===== src/rtl/mux_arbiter_if.sv =====
// mux_arbiter_if: requester, acknowledge and output handshake bundle of the arbiter
interface mux_arbiter_if #(parameter int N = 32);
  logic req_a, ack_a, req_b, ack_b;
  logic out_valid, out_owner, out_ready;
  logic [N-1:0] in_a, in_b, out_data;
  modport master (
    output req_a, in_a, req_b, in_b, out_ready,
    input  ack_a, ack_b, out_valid, out_data, out_owner
  );
  modport slave (
    input  req_a, in_a, req_b, in_b, out_ready,
    output ack_a, ack_b, out_valid, out_data, out_owner
  );
endinterface


===== src/rtl/mux_arbiter.sv =====
// mux_arbiter: two-requester round-robin arbiter feeding a one-entry output register
module mux_arbiter (
  input logic clk,
  input logic rst,
  mux_arbiter_if.slave bus
);
  typedef enum logic {EMPTY, FULL} state_t;
  state_t state;
  logic last;
  logic space;
  logic load;
  logic sel;
  assign space = state == EMPTY || bus.out_ready;
  assign load = !rst && space && (bus.req_a || bus.req_b);
  assign sel = (bus.req_a && bus.req_b) ? !last : bus.req_b;
  assign bus.ack_a = load && !sel;
  assign bus.ack_b = load && sel;
  assign bus.out_valid = state == FULL;
  // output register: load the granted word, otherwise drain on out_ready
  always_ff @(posedge clk) begin
    if (rst) begin
      state <= EMPTY;
      bus.out_data <= '0;
      bus.out_owner <= 1'b0;
      last <= 1'b1;
    end else if (load) begin
      state <= FULL;
      bus.out_data <= sel ? bus.in_b : bus.in_a;
      bus.out_owner <= sel;
      last <= sel;
    end else if (bus.out_ready) begin
      state <= EMPTY;
    end
  end
endmodule


===== src/flat_wrapper.sv =====
// flat-port wrapper written by rule: the top's interface ports become plain ports
module mux_arbiter_flat 
  (clk, rst, bus_req_a, bus_in_a, bus_req_b, bus_in_b, bus_out_ready, bus_ack_a, bus_ack_b, bus_out_valid, bus_out_data, bus_out_owner);
  mux_arbiter_if #(.N(32)) bus_i ();
  input logic clk;
  input logic rst;
  input wire logic [$bits(bus_i.req_a)-1:0] bus_req_a;
  input wire logic [$bits(bus_i.in_a)-1:0] bus_in_a;
  input wire logic [$bits(bus_i.req_b)-1:0] bus_req_b;
  input wire logic [$bits(bus_i.in_b)-1:0] bus_in_b;
  input wire logic [$bits(bus_i.out_ready)-1:0] bus_out_ready;
  output wire logic [$bits(bus_i.ack_a)-1:0] bus_ack_a;
  output wire logic [$bits(bus_i.ack_b)-1:0] bus_ack_b;
  output wire logic [$bits(bus_i.out_valid)-1:0] bus_out_valid;
  output wire logic [$bits(bus_i.out_data)-1:0] bus_out_data;
  output wire logic [$bits(bus_i.out_owner)-1:0] bus_out_owner;
  assign bus_i.req_a = bus_req_a;
  assign bus_i.in_a = bus_in_a;
  assign bus_i.req_b = bus_req_b;
  assign bus_i.in_b = bus_in_b;
  assign bus_i.out_ready = bus_out_ready;
  assign bus_ack_a = bus_i.ack_a;
  assign bus_ack_b = bus_i.ack_b;
  assign bus_out_valid = bus_i.out_valid;
  assign bus_out_data = bus_i.out_data;
  assign bus_out_owner = bus_i.out_owner;
  mux_arbiter u_core (.clk(clk), .rst(rst), .bus(bus_i));
endmodule

===== config.mk =====
export PLATFORM = asap7
export DESIGN_NAME = mux_arbiter_flat
export DESIGN_NICKNAME = d
export VERILOG_FILES = /design/src/rtl/mux_arbiter_if.sv /design/src/rtl/mux_arbiter.sv /design/src/flat_wrapper.sv
export SDC_FILE = /design/constraint.sdc
export NUM_CORES = 1
export LEC_CHECK = 0
export ABC_AREA = 1
export ABC_CLOCK_PERIOD_IN_PS = 240
export BUFFER_PORTS_ARGS = -buffer_cell BUFx2_ASAP7_75t_R
export CORE_MARGIN = 1
export CORE_UTILIZATION = 51
export CORNER = TC
export CTS_BUF_LIST = BUFx8_ASAP7_75t_R BUFx16f_ASAP7_75t_R
export DETAILED_ROUTE_END_ITERATION = 12
export PLACE_DENSITY = 0.95
export RECOVER_POWER = 25
export SKIP_LAST_GASP = 1
export SYNTH_ARGS = -nofsm -noshare
export SYNTH_HDL_FRONTEND = slang
export SYNTH_SLANG_ARGS = --single-unit
export TNS_END_PERCENT = 50

===== constraint.sdc =====
# times in ps, capacitances in fF
create_clock -name clk -period 240 [get_ports clk]
set_clock_uncertainty 10 [all_clocks]
set_input_delay 12 -clock clk [delete_from_list [all_inputs] [get_ports clk]]
set_output_delay 12 -clock clk [all_outputs]
set_load 2 [all_outputs]

==> flow_metrics.env, run 1 <==
export IMPL_status="finished with violations"
export IMPL_violations="setup timing"
export IMPL_ys_flop_type="DFFHQNx1"
export IMPL_clkTransAtPathRegs_ps=15
export IMPL_drtIter0Drc=33
export IMPL_routed_via_density=5.30
export IMPL_yosys_warnings=1
export IMPL_die_w_um=10.2
export IMPL_grt_overflow=0
export IMPL_worstReg2RegStart="u_core.bus.out_valid"
export IMPL_grt_max_degree=35
export IMPL_row_count=30
export IMPL_finalHoldViolCount=0
export IMPL_fin_crit_ps=241
export IMPL_clkSinkCount=35
export IMPL_start_util_pct=52.1
export IMPL_fillers=288
export IMPL_ant_nets=0
export IMPL_required_ps=218
export IMPL_grt_pass1_vias=3457
export IMPL_numCtsBuffers=5
export IMPL_worstPathArrival_ps=219
export IMPL_die_h_um=10.2
export IMPL_post_place_ws_ps=14.0
export IMPL_port_buffers=104
export IMPL_r2r_slack_ps=2
export IMPL_hpwlAfterDp_um=552
export IMPL_grt_pass1_wl_um=1420
export IMPL_fmax_mhz=4160
export IMPL_total_power_uw=577
export IMPL_min_path_cells=6
export IMPL_dieArea_um2=105
export IMPL_io_pins=105
export IMPL_synth_area_leaders="DFFHQNx1 29%, NAND2x1 22%, NOR2x1 18%, OAI21x1 9.4%, INVx1 9.0%"
export IMPL_leakagePower_uw=0.0430
export IMPL_critical_path_class="flop to primary output"
export IMPL_wl_m3_um=451
export IMPL_ir_worst_vdd_v=0.00431
export IMPL_wl_m2_um=285
export IMPL_synth_top_area_cell="DFFHQNx1"
export IMPL_drc=0
export IMPL_yosysMostFrequentCell="NAND2x1"
export IMPL_synth_seq_cells=35
export IMPL_synthArstFlopShare_pct=0
export IMPL_end_kind="primary output"
export IMPL_diodes=0
export IMPL_synth_common_cells="86 x NAND2x1, 73 x NOR2x1, 71 x INVx1"
export IMPL_synth_cells=331
export IMPL_place_area_um2=43.7
export IMPL_synthesis_nets=400
export IMPL_power_density_nw_per_um2=10900
export IMPL_rsz0062_at_grt="yes"
export IMPL_clk_insertion_delay_late_ps=47
export IMPL_setup_slack_ps=-0.553
export IMPL_wl_m4_um=80
export IMPL_reg2reg_depth=7
export IMPL_synth_top_area_share_pct=29.4
export IMPL_track_usage_pct=10.7
export IMPL_core_um2=66.5
export IMPL_netlist_area_um2=34.7
export IMPL_min_delay_start="bus_in_a[9]"
export IMPL_tritoncts="done"
export IMPL_finalInstanceArea_um2=52.8
export IMPL_htreeDepth=2
export IMPL_drt_total_wl_um=870
export IMPL_cap_violations=0
export IMPL_setup_tns_final_ps=-1.05
export IMPL_final_net_count=611
export IMPL_crit_fanout=9
export IMPL_clockBufferDepth=2
export IMPL_cts_root_buf="BUFx8"
export IMPL_vias=3194
export IMPL_firstDrtPassIters=3
export IMPL_gp_congestion=0.517
export IMPL_routedWlPerCell_um=1.44
export IMPL_syn2layout_area_growth_pct=52.3
export IMPL_relSlewSlack_pct=74.9
export IMPL_hold_class="primary input to flop"
export IMPL_r2r_end="u_core.bus.out_data[13]"
export IMPL_syn_avg_cell_area_um2=0.105
export IMPL_drive_gt1_share_pct=43.1
export IMPL_worst_pin_slew_ps=80.4
export IMPL_setup_viol=2
export IMPL_slew_viol_final=0
export IMPL_period_share_pct=100
export IMPL_cp_start_kind="flop"
export IMPL_synth_cell_types=14
export IMPL_holdPathEnd="u_core.bus.out_data[9]"
export IMPL_seq_area_frac_synth_pct=29.4
## critical path: stages (launching register included)
cell and delay, ps:
DFFHQNx1 63, NOR2x2 22, INVx2 13, NAND2x2 13, BUFx6f 25, NOR2x1 11
BUFx2 23
## kinds of logic after synthesis
kind of cell	count (synthesis)	share of synthesized area, %
compound gates	46	15.4
buf+inv	89	14.2
flops	35	29.4
simple gates	161	41.0
## area by class of cell
| class | count | area (µm²) | share of cell area, % |
|---|---|---|---|
| clock buffer | 7 | 1.22 | 2.32 |
| clock inverter | 1 | 0.0437 | 0.0829 |
| inverter | 73 | 3.24 | 6.13 |
| multi-input combinational | 207 | 19.7 | 37.2 |
| sequential | 35 | 10.2 | 19.3 |
| tap | 60 | 1.75 | 3.31 |
| timing repair buffer | 220 | 16.7 | 31.6 |
## stage by stage
stage	hold slack [ps]	std cells	util (%)
after floorplan	9.84	331	-
after global placement	27.9	491	65.7
after detailed placement	28.4	491	65.7
after CTS	8.61	601	78.9
after global routing	9.53	603	79.4
final	8.29	603	79.4
## power breakdown
group	total [µW]	leakage, µW	switching, µW	internal (µW)
Combinational	202	0.0334	106	95.4
Sequential	216	0.00797	15.1	201
Clock	159	0.00170	59.8	99.3
Total	577	0.0430	181	395
## state kept, by name, summed over array words and instances (netlist names)
register,flops
u_core.bus.out_valid,1
u_core.last,1
u_core.bus.out_data,32
u_core.bus.out_owner,1
## cell usage in the layout, fill, tap and decap left out, drive strengths merged
cell type and n:
NAND2 87, OAI21 28, AOI21 17, BUF 227, DFFHQN 35, AO21 1
INV 74, NOR2 74
## per-layer routing
layer  share of wire, %  up-vias  global-route usage [%]
M5                  6.0        0                    3.92
M4                  9.2       58                    4.13
M1                    -     1371                       -
M2                   33     1576                    18.9
M3                   52      189                    24.6
M7                    0        -                       0
M6                    0        0                       0
## repair_timing
item | 4_1_cts | 5_1_grt
resized for setup | 1 | 4
setup endpoints to repair | 2 | 1
pin swaps | 2 | 1
setup buffers | 2 | 2
hold buffers | 100 | 0
endpoints found under the hold margin | 34 | 0
## worst max-delay path by stage
stage,slack [ps],start,to
3_5_place_dp,14,u_core.bus.out_valid,u_core.bus.out_data[14]
2_1_floorplan,26,u_core.bus.out_valid,u_core.bus.out_data[11]
5_1_grt,-7,u_core.bus.out_valid,bus_ack_b
4_1_cts,-9,u_core.bus.out_valid,bus_ack_a
3_3_place_gp,18,u_core.bus.out_valid,u_core.bus.out_data[10]
6_report,-0.6,u_core.bus.out_valid,bus_ack_a
Note: power is estimated with default switching activity, not from simulation.
==> inputs of run 2 (changes only) <==
--- a/config.mk
+++ b/config.mk
@@ -8,7 +8,7 @@
 export ABC_AREA = 1
 export ABC_CLOCK_PERIOD_IN_PS = 240
 export BUFFER_PORTS_ARGS = -buffer_cell BUFx2_ASAP7_75t_R
-export CORE_MARGIN = 1
+export CORE_ASPECT_RATIO = 1.2
 export CORE_UTILIZATION = 51
 export CORNER = TC
 export CTS_BUF_LIST = BUFx8_ASAP7_75t_R BUFx16f_ASAP7_75t_R
==> run 2 against run 1 <==
Effect of this change: largest power group unchanged; sequential cell count stayed put; global-route usage barely moved; critical path type unchanged; wire length increased by 2.0%; power is 2.1% lower; count of clock-buffer cells in the layout fell by 2; clock power fell by 14%; the run now ends clean.
==> flow_metrics.env, run 2 (same netlist as run 1, synthesis figures left out) <==
export IMPL_clk_insertion_delay_late_ps=48
export IMPL_path_buf_inv=3
export IMPL_post_place_ws_ps=16.0
export IMPL_clkSinkCount=35
export IMPL_fmax_mhz=4290
export IMPL_cap_violations=0
export IMPL_timing_critical_path_mode_cell="NOR2x2"
export IMPL_setup_slack_ps=6.87
export IMPL_drt_total_wl_um=887
export IMPL_io_pins=105
export IMPL_cts_root_buf="BUFx8"
export IMPL_end_kind="primary output"
export IMPL_row_count=33
export IMPL_htreeDepth=2
export IMPL_hold_ws_ps=6.73
export IMPL_fin_crit_ps=233
export IMPL_crit_path_max_incr_delay_ps=62
export IMPL_start_util_pct=52.2
export IMPL_slew_viol_final=0
export IMPL_cp_cell_sequence="NOR2x2, NOR2x2, BUFx12f, NAND2x2, INVx2, BUFx2"
export IMPL_worst_pin_slew_ps=77.2
export IMPL_finalHoldViolCount=0
export IMPL_relSlewSlack_pct=75.9
export IMPL_final_common_cell="BUFx2"
export IMPL_tritoncts="done"
export IMPL_routed_via_density=5.40
export IMPL_numCtsBuffers=5
export IMPL_syn2layout_area_growth_pct=52.9
export IMPL_setup_viol=0
export IMPL_final_cell_mix="204 x BUFx2, 85 x NAND2x1, 72 x NOR2x1"
export IMPL_core_um2=66.4
export IMPL_required_ps=218
export IMPL_grt_pass1_vias=3385
export IMPL_crit_fanout=3
export IMPL_cp_start_kind="flop"
export IMPL_setup_tns_final_ps=0
export IMPL_vias=3298
export IMPL_rsz0062_at_grt="no"
export IMPL_dieArea_um2=105
export IMPL_place_area_um2=43.5
export IMPL_status="complete, no violations"
export IMPL_final_net_count=613
export IMPL_finalInstanceArea_um2=53.0
export IMPL_total_power_uw=564
export IMPL_track_usage_pct=10.8
export IMPL_routedWlPerCell_um=1.45
export IMPL_hold_class="primary input to flop"
export IMPL_grt_max_degree=25
export IMPL_drc=0
export IMPL_leakagePower_uw=0.0434
export IMPL_clkTransAtPathRegs_ps=16
export IMPL_firstDrtPassIters=3
export IMPL_ir_worst_vdd_v=0.00305
export IMPL_critical_path_class="flop to primary output"
export IMPL_period_share_pct=97.1
export IMPL_drtIter0Drc=13
export IMPL_largest_register_ffs=32
export IMPL_clockBufferDepth=2
export IMPL_grt_overflow=0
export IMPL_largest_register="u_core.bus.out_data"
export IMPL_worstPathArrival_ps=211
export IMPL_ant_nets=0
export IMPL_die_w_um=9.53
export IMPL_grt_pass1_wl_um=1450
export IMPL_cp_top_family="flip-flops"
export IMPL_drive_gt1_share_pct=43.7
export IMPL_port_buffers=104
export IMPL_die_h_um=11.0
export IMPL_power_density_nw_per_um2=10600
export IMPL_slowest_stage="DFFHQNx1"
export IMPL_hpwlAfterDp_um=584
export IMPL_diodes=0
export IMPL_gp_congestion=0.523
-- run 2: cell type report --
type | count | area (µm²)
tap | 66 | 1.92
fill | 289 | 13.4
sequential | 35 | 10.2
inverter | 73 | 3.27
clock buffer | 5 | 0.875
multi-input combinational | 207 | 19.7
timing repair buffer | 222 | 16.9
clock inverter | 3 | 0.175
-- run 2: worst paths after layout --
kind | slack, ps | from | end | cells after the start
hold / removal | 7 | rst | u_core.bus.out_valid | 4
hold reg to reg | 56 | u_core.bus.out_owner | u_core.bus.out_owner | 3
setup / recovery | 7 | u_core.bus.out_valid | bus_ack_b | 6
setup reg to reg | 9 | u_core.bus.out_valid | u_core.bus.out_data[11] | 8
-- run 2: timing repair --
action	CTS	global route
setup buffers	5	3
hold buffers	99	0
setup endpoints to repair	2	13
hold endpoints to repair	34	0
resized for setup	5	4
pin swaps	2	2
gates cloned	1	0
-- run 2: through the flow --
step                      cells  utilization (%)
after floorplan             331                -
after global placement      495             65.5
after detailed placement    495             65.5
after CTS                   608             79.3
after global routing        611             79.8
final                       611             79.8
-- run 2: power breakdown --
part           internal (µW)  switching (µW)
clock network           74.0            62.5
logic                    103             109
registers                201            14.7
-- run 2: worst register-to-register path, stage delays in order, from the launching register on --
cell	delay, ps
DFFHQNx1	62
NOR2x2	22
INVx2	12
NAND2x2	17
BUFx12f	21
BUFx3	26
NOR2x1	18
AOI21x1	13
BUFx2	20
-- run 2: routing by layer --
metal  part of all wire [%]  wire length [µm]  track usage [%]  vias up
M1                        -                 -                -     1375
M4                      8.1                72             3.16       69
M6                        0                 0                0        0
M7                        0                 0                0        -
M3                       54               481             24.7      182
M2                       31               272             18.7     1672
M5                      6.8                60             5.16        0
==> inputs of run 3 (changes only) <==
--- a/config.mk
+++ b/config.mk
@@ -7,13 +7,15 @@
 export LEC_CHECK = 0
 export ABC_AREA = 1
 export ABC_CLOCK_PERIOD_IN_PS = 240
-export BUFFER_PORTS_ARGS = -buffer_cell BUFx2_ASAP7_75t_R
+export BUFFER_PORTS_ARGS = -buffer_cell BUFx4_ASAP7_75t_R
+export CELL_PAD_IN_SITES_DETAIL_PLACEMENT = 2
+export CELL_PAD_IN_SITES_GLOBAL_PLACEMENT = 2
 export CORE_ASPECT_RATIO = 1.2
-export CORE_UTILIZATION = 51
+export CORE_UTILIZATION = 29
 export CORNER = TC
 export CTS_BUF_LIST = BUFx8_ASAP7_75t_R BUFx16f_ASAP7_75t_R
 export DETAILED_ROUTE_END_ITERATION = 12
-export PLACE_DENSITY = 0.95
+export PLACE_DENSITY = 0.94
 export RECOVER_POWER = 25
 export SKIP_LAST_GASP = 1
 export SYNTH_ARGS = -nofsm -noshare
==> run 3 against run 2 <==
Effect of this change: cell count fell by 5.2%; power increased by 4.2%; highest routed layer unchanged; critical path depth did not move; largest cell class unchanged; fmax is 1.3% lower.
==> flow_metrics.env, run 3 (same netlist as run 1, synthesis figures left out) <==
export IMPL_htreeDepth=2
export IMPL_hold_class="primary input to flop"
export IMPL_routedWlPerCell_um=1.76
export IMPL_setup_viol=0
export IMPL_reg2reg_depth=7
export IMPL_status="complete, no violations"
export IMPL_drt_total_wl_um=1020
export IMPL_worst_pin_slew_ps=82.5
export IMPL_worstReg2RegStart="u_core.bus.out_valid"
export IMPL_setup_tns_final_ps=0
export IMPL_ant_nets=0
export IMPL_finalHoldViolCount=0
export IMPL_numCtsBuffers=5
export IMPL_cp_start_kind="flop"
export IMPL_end_kind="primary output"
export IMPL_port_buffers=104
export IMPL_required_ps=218
export IMPL_slowest_stage="DFFHQNx1"
export IMPL_grt_overflow=0
export IMPL_timing_critical_path_mode_cell="NOR2x2"
export IMPL_cap_violations=0
export IMPL_gp_congestion=0.500
export IMPL_final_net_count=559
export IMPL_r2r_end="u_core.bus.out_data[3]"
export IMPL_syn2layout_area_growth_pct=52.9
export IMPL_worstPathArrival_ps=214
export IMPL_grt_max_degree=20
export IMPL_tritoncts="done"
export IMPL_crit_path_max_incr_delay_ps=62
export IMPL_relSlewSlack_pct=74.2
export IMPL_core_um2=118
export IMPL_largest_register_ffs=32
export IMPL_rsz0062_at_grt="yes"
export IMPL_fmax_mhz=4230
export IMPL_drc=0
export IMPL_diodes=0
export IMPL_path_buf_inv=3
export IMPL_final_cell_mix="102 x BUFx4, 86 x NAND2x1, 72 x NOR2x1"
export IMPL_finalInstanceArea_um2=53.0
export IMPL_r2r_slack_ps=7
export IMPL_start_util_pct=29.4
export IMPL_min_path_cells=5
export IMPL_clk_insertion_delay_late_ps=47
export IMPL_cp_top_family="flip-flops"
export IMPL_final_common_cell="BUFx4"
export IMPL_clkSinkCount=35
export IMPL_place_area_um2=47.3
export IMPL_power_density_nw_per_um2=11100
export IMPL_track_usage_pct=7.61
export IMPL_cts_root_buf="BUFx8"
export IMPL_drive_gt1_share_pct=36.9
export IMPL_die_w_um=12.0
export IMPL_clkTransAtPathRegs_ps=15
export IMPL_clockBufferDepth=2
export IMPL_slew_viol_final=0
export IMPL_crit_fanout=3
export IMPL_ir_worst_vdd_v=0.00338
export IMPL_io_pins=105
export IMPL_critical_path_class="flop to primary output"
export IMPL_vias=2977
export IMPL_fin_crit_ps=236
export IMPL_routed_via_density=5.14
export IMPL_period_share_pct=98.4
export IMPL_drtIter0Drc=7
export IMPL_grt_pass1_wl_um=1630
export IMPL_row_count=44
export IMPL_min_delay_start="bus_in_a[15]"
export IMPL_die_h_um=14.0
export IMPL_dieArea_um2=167
export IMPL_leakagePower_uw=0.0457
export IMPL_holdPathEnd="u_core.bus.out_data[15]"
export IMPL_cp_cell_sequence="NOR2x2, BUFx6f, NOR2x2, NAND2x1, INVx1, BUFx4f"
export IMPL_largest_register="u_core.bus.out_data"
export IMPL_firstDrtPassIters=2
export IMPL_grt_pass1_vias=3368
export IMPL_hpwlAfterDp_um=744
==> run 3: area by class of cell <==
cell class	count	area, µm²
Multi-Input combinational cell	207	19.6
Fill cell	839	65.0
Sequential cell	35	10.2
Inverter	73	3.24
Timing Repair Buffer	168	16.1
Clock inverter	1	0.0437
Clock buffer	7	1.22
Tap cell	88	2.57
==> run 3: power by group <==
group	switching (µW)	internal, µW	total (µW)
sequential	14.8	201	215
clock	60.8	99.3	160
combinational	104	109	212
total	179	408	588
==> run 3: per-stage QoR <==
stage | cells | setup slack, ps | utilization, % | total power (µW) | hold WS, ps
2_1_floorplan | 331 | 25.9 | - | 335 | 9.84
3_3_place_gp | 518 | 18.7 | 40.1 | 410 | 35.4
3_5_place_dp | 518 | 16.1 | 40.1 | 413 | 35.6
4_1_cts | 572 | -16.4 | 44.2 | 589 | 0.212
5_1_grt | 579 | -7.55 | 44.9 | 610 | 0.276
6_report | 579 | 3.79 | 44.9 | 588 | 0.714
==> run 3: worst max path at each step <==
stage,startpoint,to,slack (ps),depth (start not counted)
4_1_cts,u_core.bus.out_valid,bus_ack_a,-16,6
6_report,u_core.bus.out_valid,bus_ack_b,4,6
5_1_grt,u_core.bus.out_valid,bus_ack_b,-8,6
3_3_place_gp,u_core.bus.out_valid,bus_ack_a,19,6
2_1_floorplan,u_core.bus.out_valid,u_core.bus.out_data[11],26,6
3_5_place_dp,u_core.bus.out_valid,bus_ack_a,16,6
==> run 3: timing repair <==
| action | in CTS | in global routing |
|---|---|---|
| endpoints found under the setup margin | 2 | 19 |
| pin swaps | 2 | 3 |
| hold buffers | 42 | 1 |
| endpoints found under the hold margin | 33 | 1 |
| gates resized for setup | 3 | 6 |
| setup buffers | 4 | 6 |
==> run 3: layer usage <==
metal | wire [µm] | GRT usage [%] | vias to the layer above
M1 | - | - | 1267
M2 | 322 | 13.0 | 1497
M3 | 564 | 18.1 | 144
M4 | 75 | 2.90 | 69
M5 | 55 | 2.55 | 0
M6 | 0 | 0 | 0
M7 | 0 | 0 | -
==> run 3: worst reg2reg max path: stages, from the launching register on <==
cell      delay (ps)
DFFHQNx1          63
NOR2x2            23
BUFx6f            23
NOR2x2            13
BUFx4f            28
BUFx3             33
NAND2x1           18
OAI21x1           13
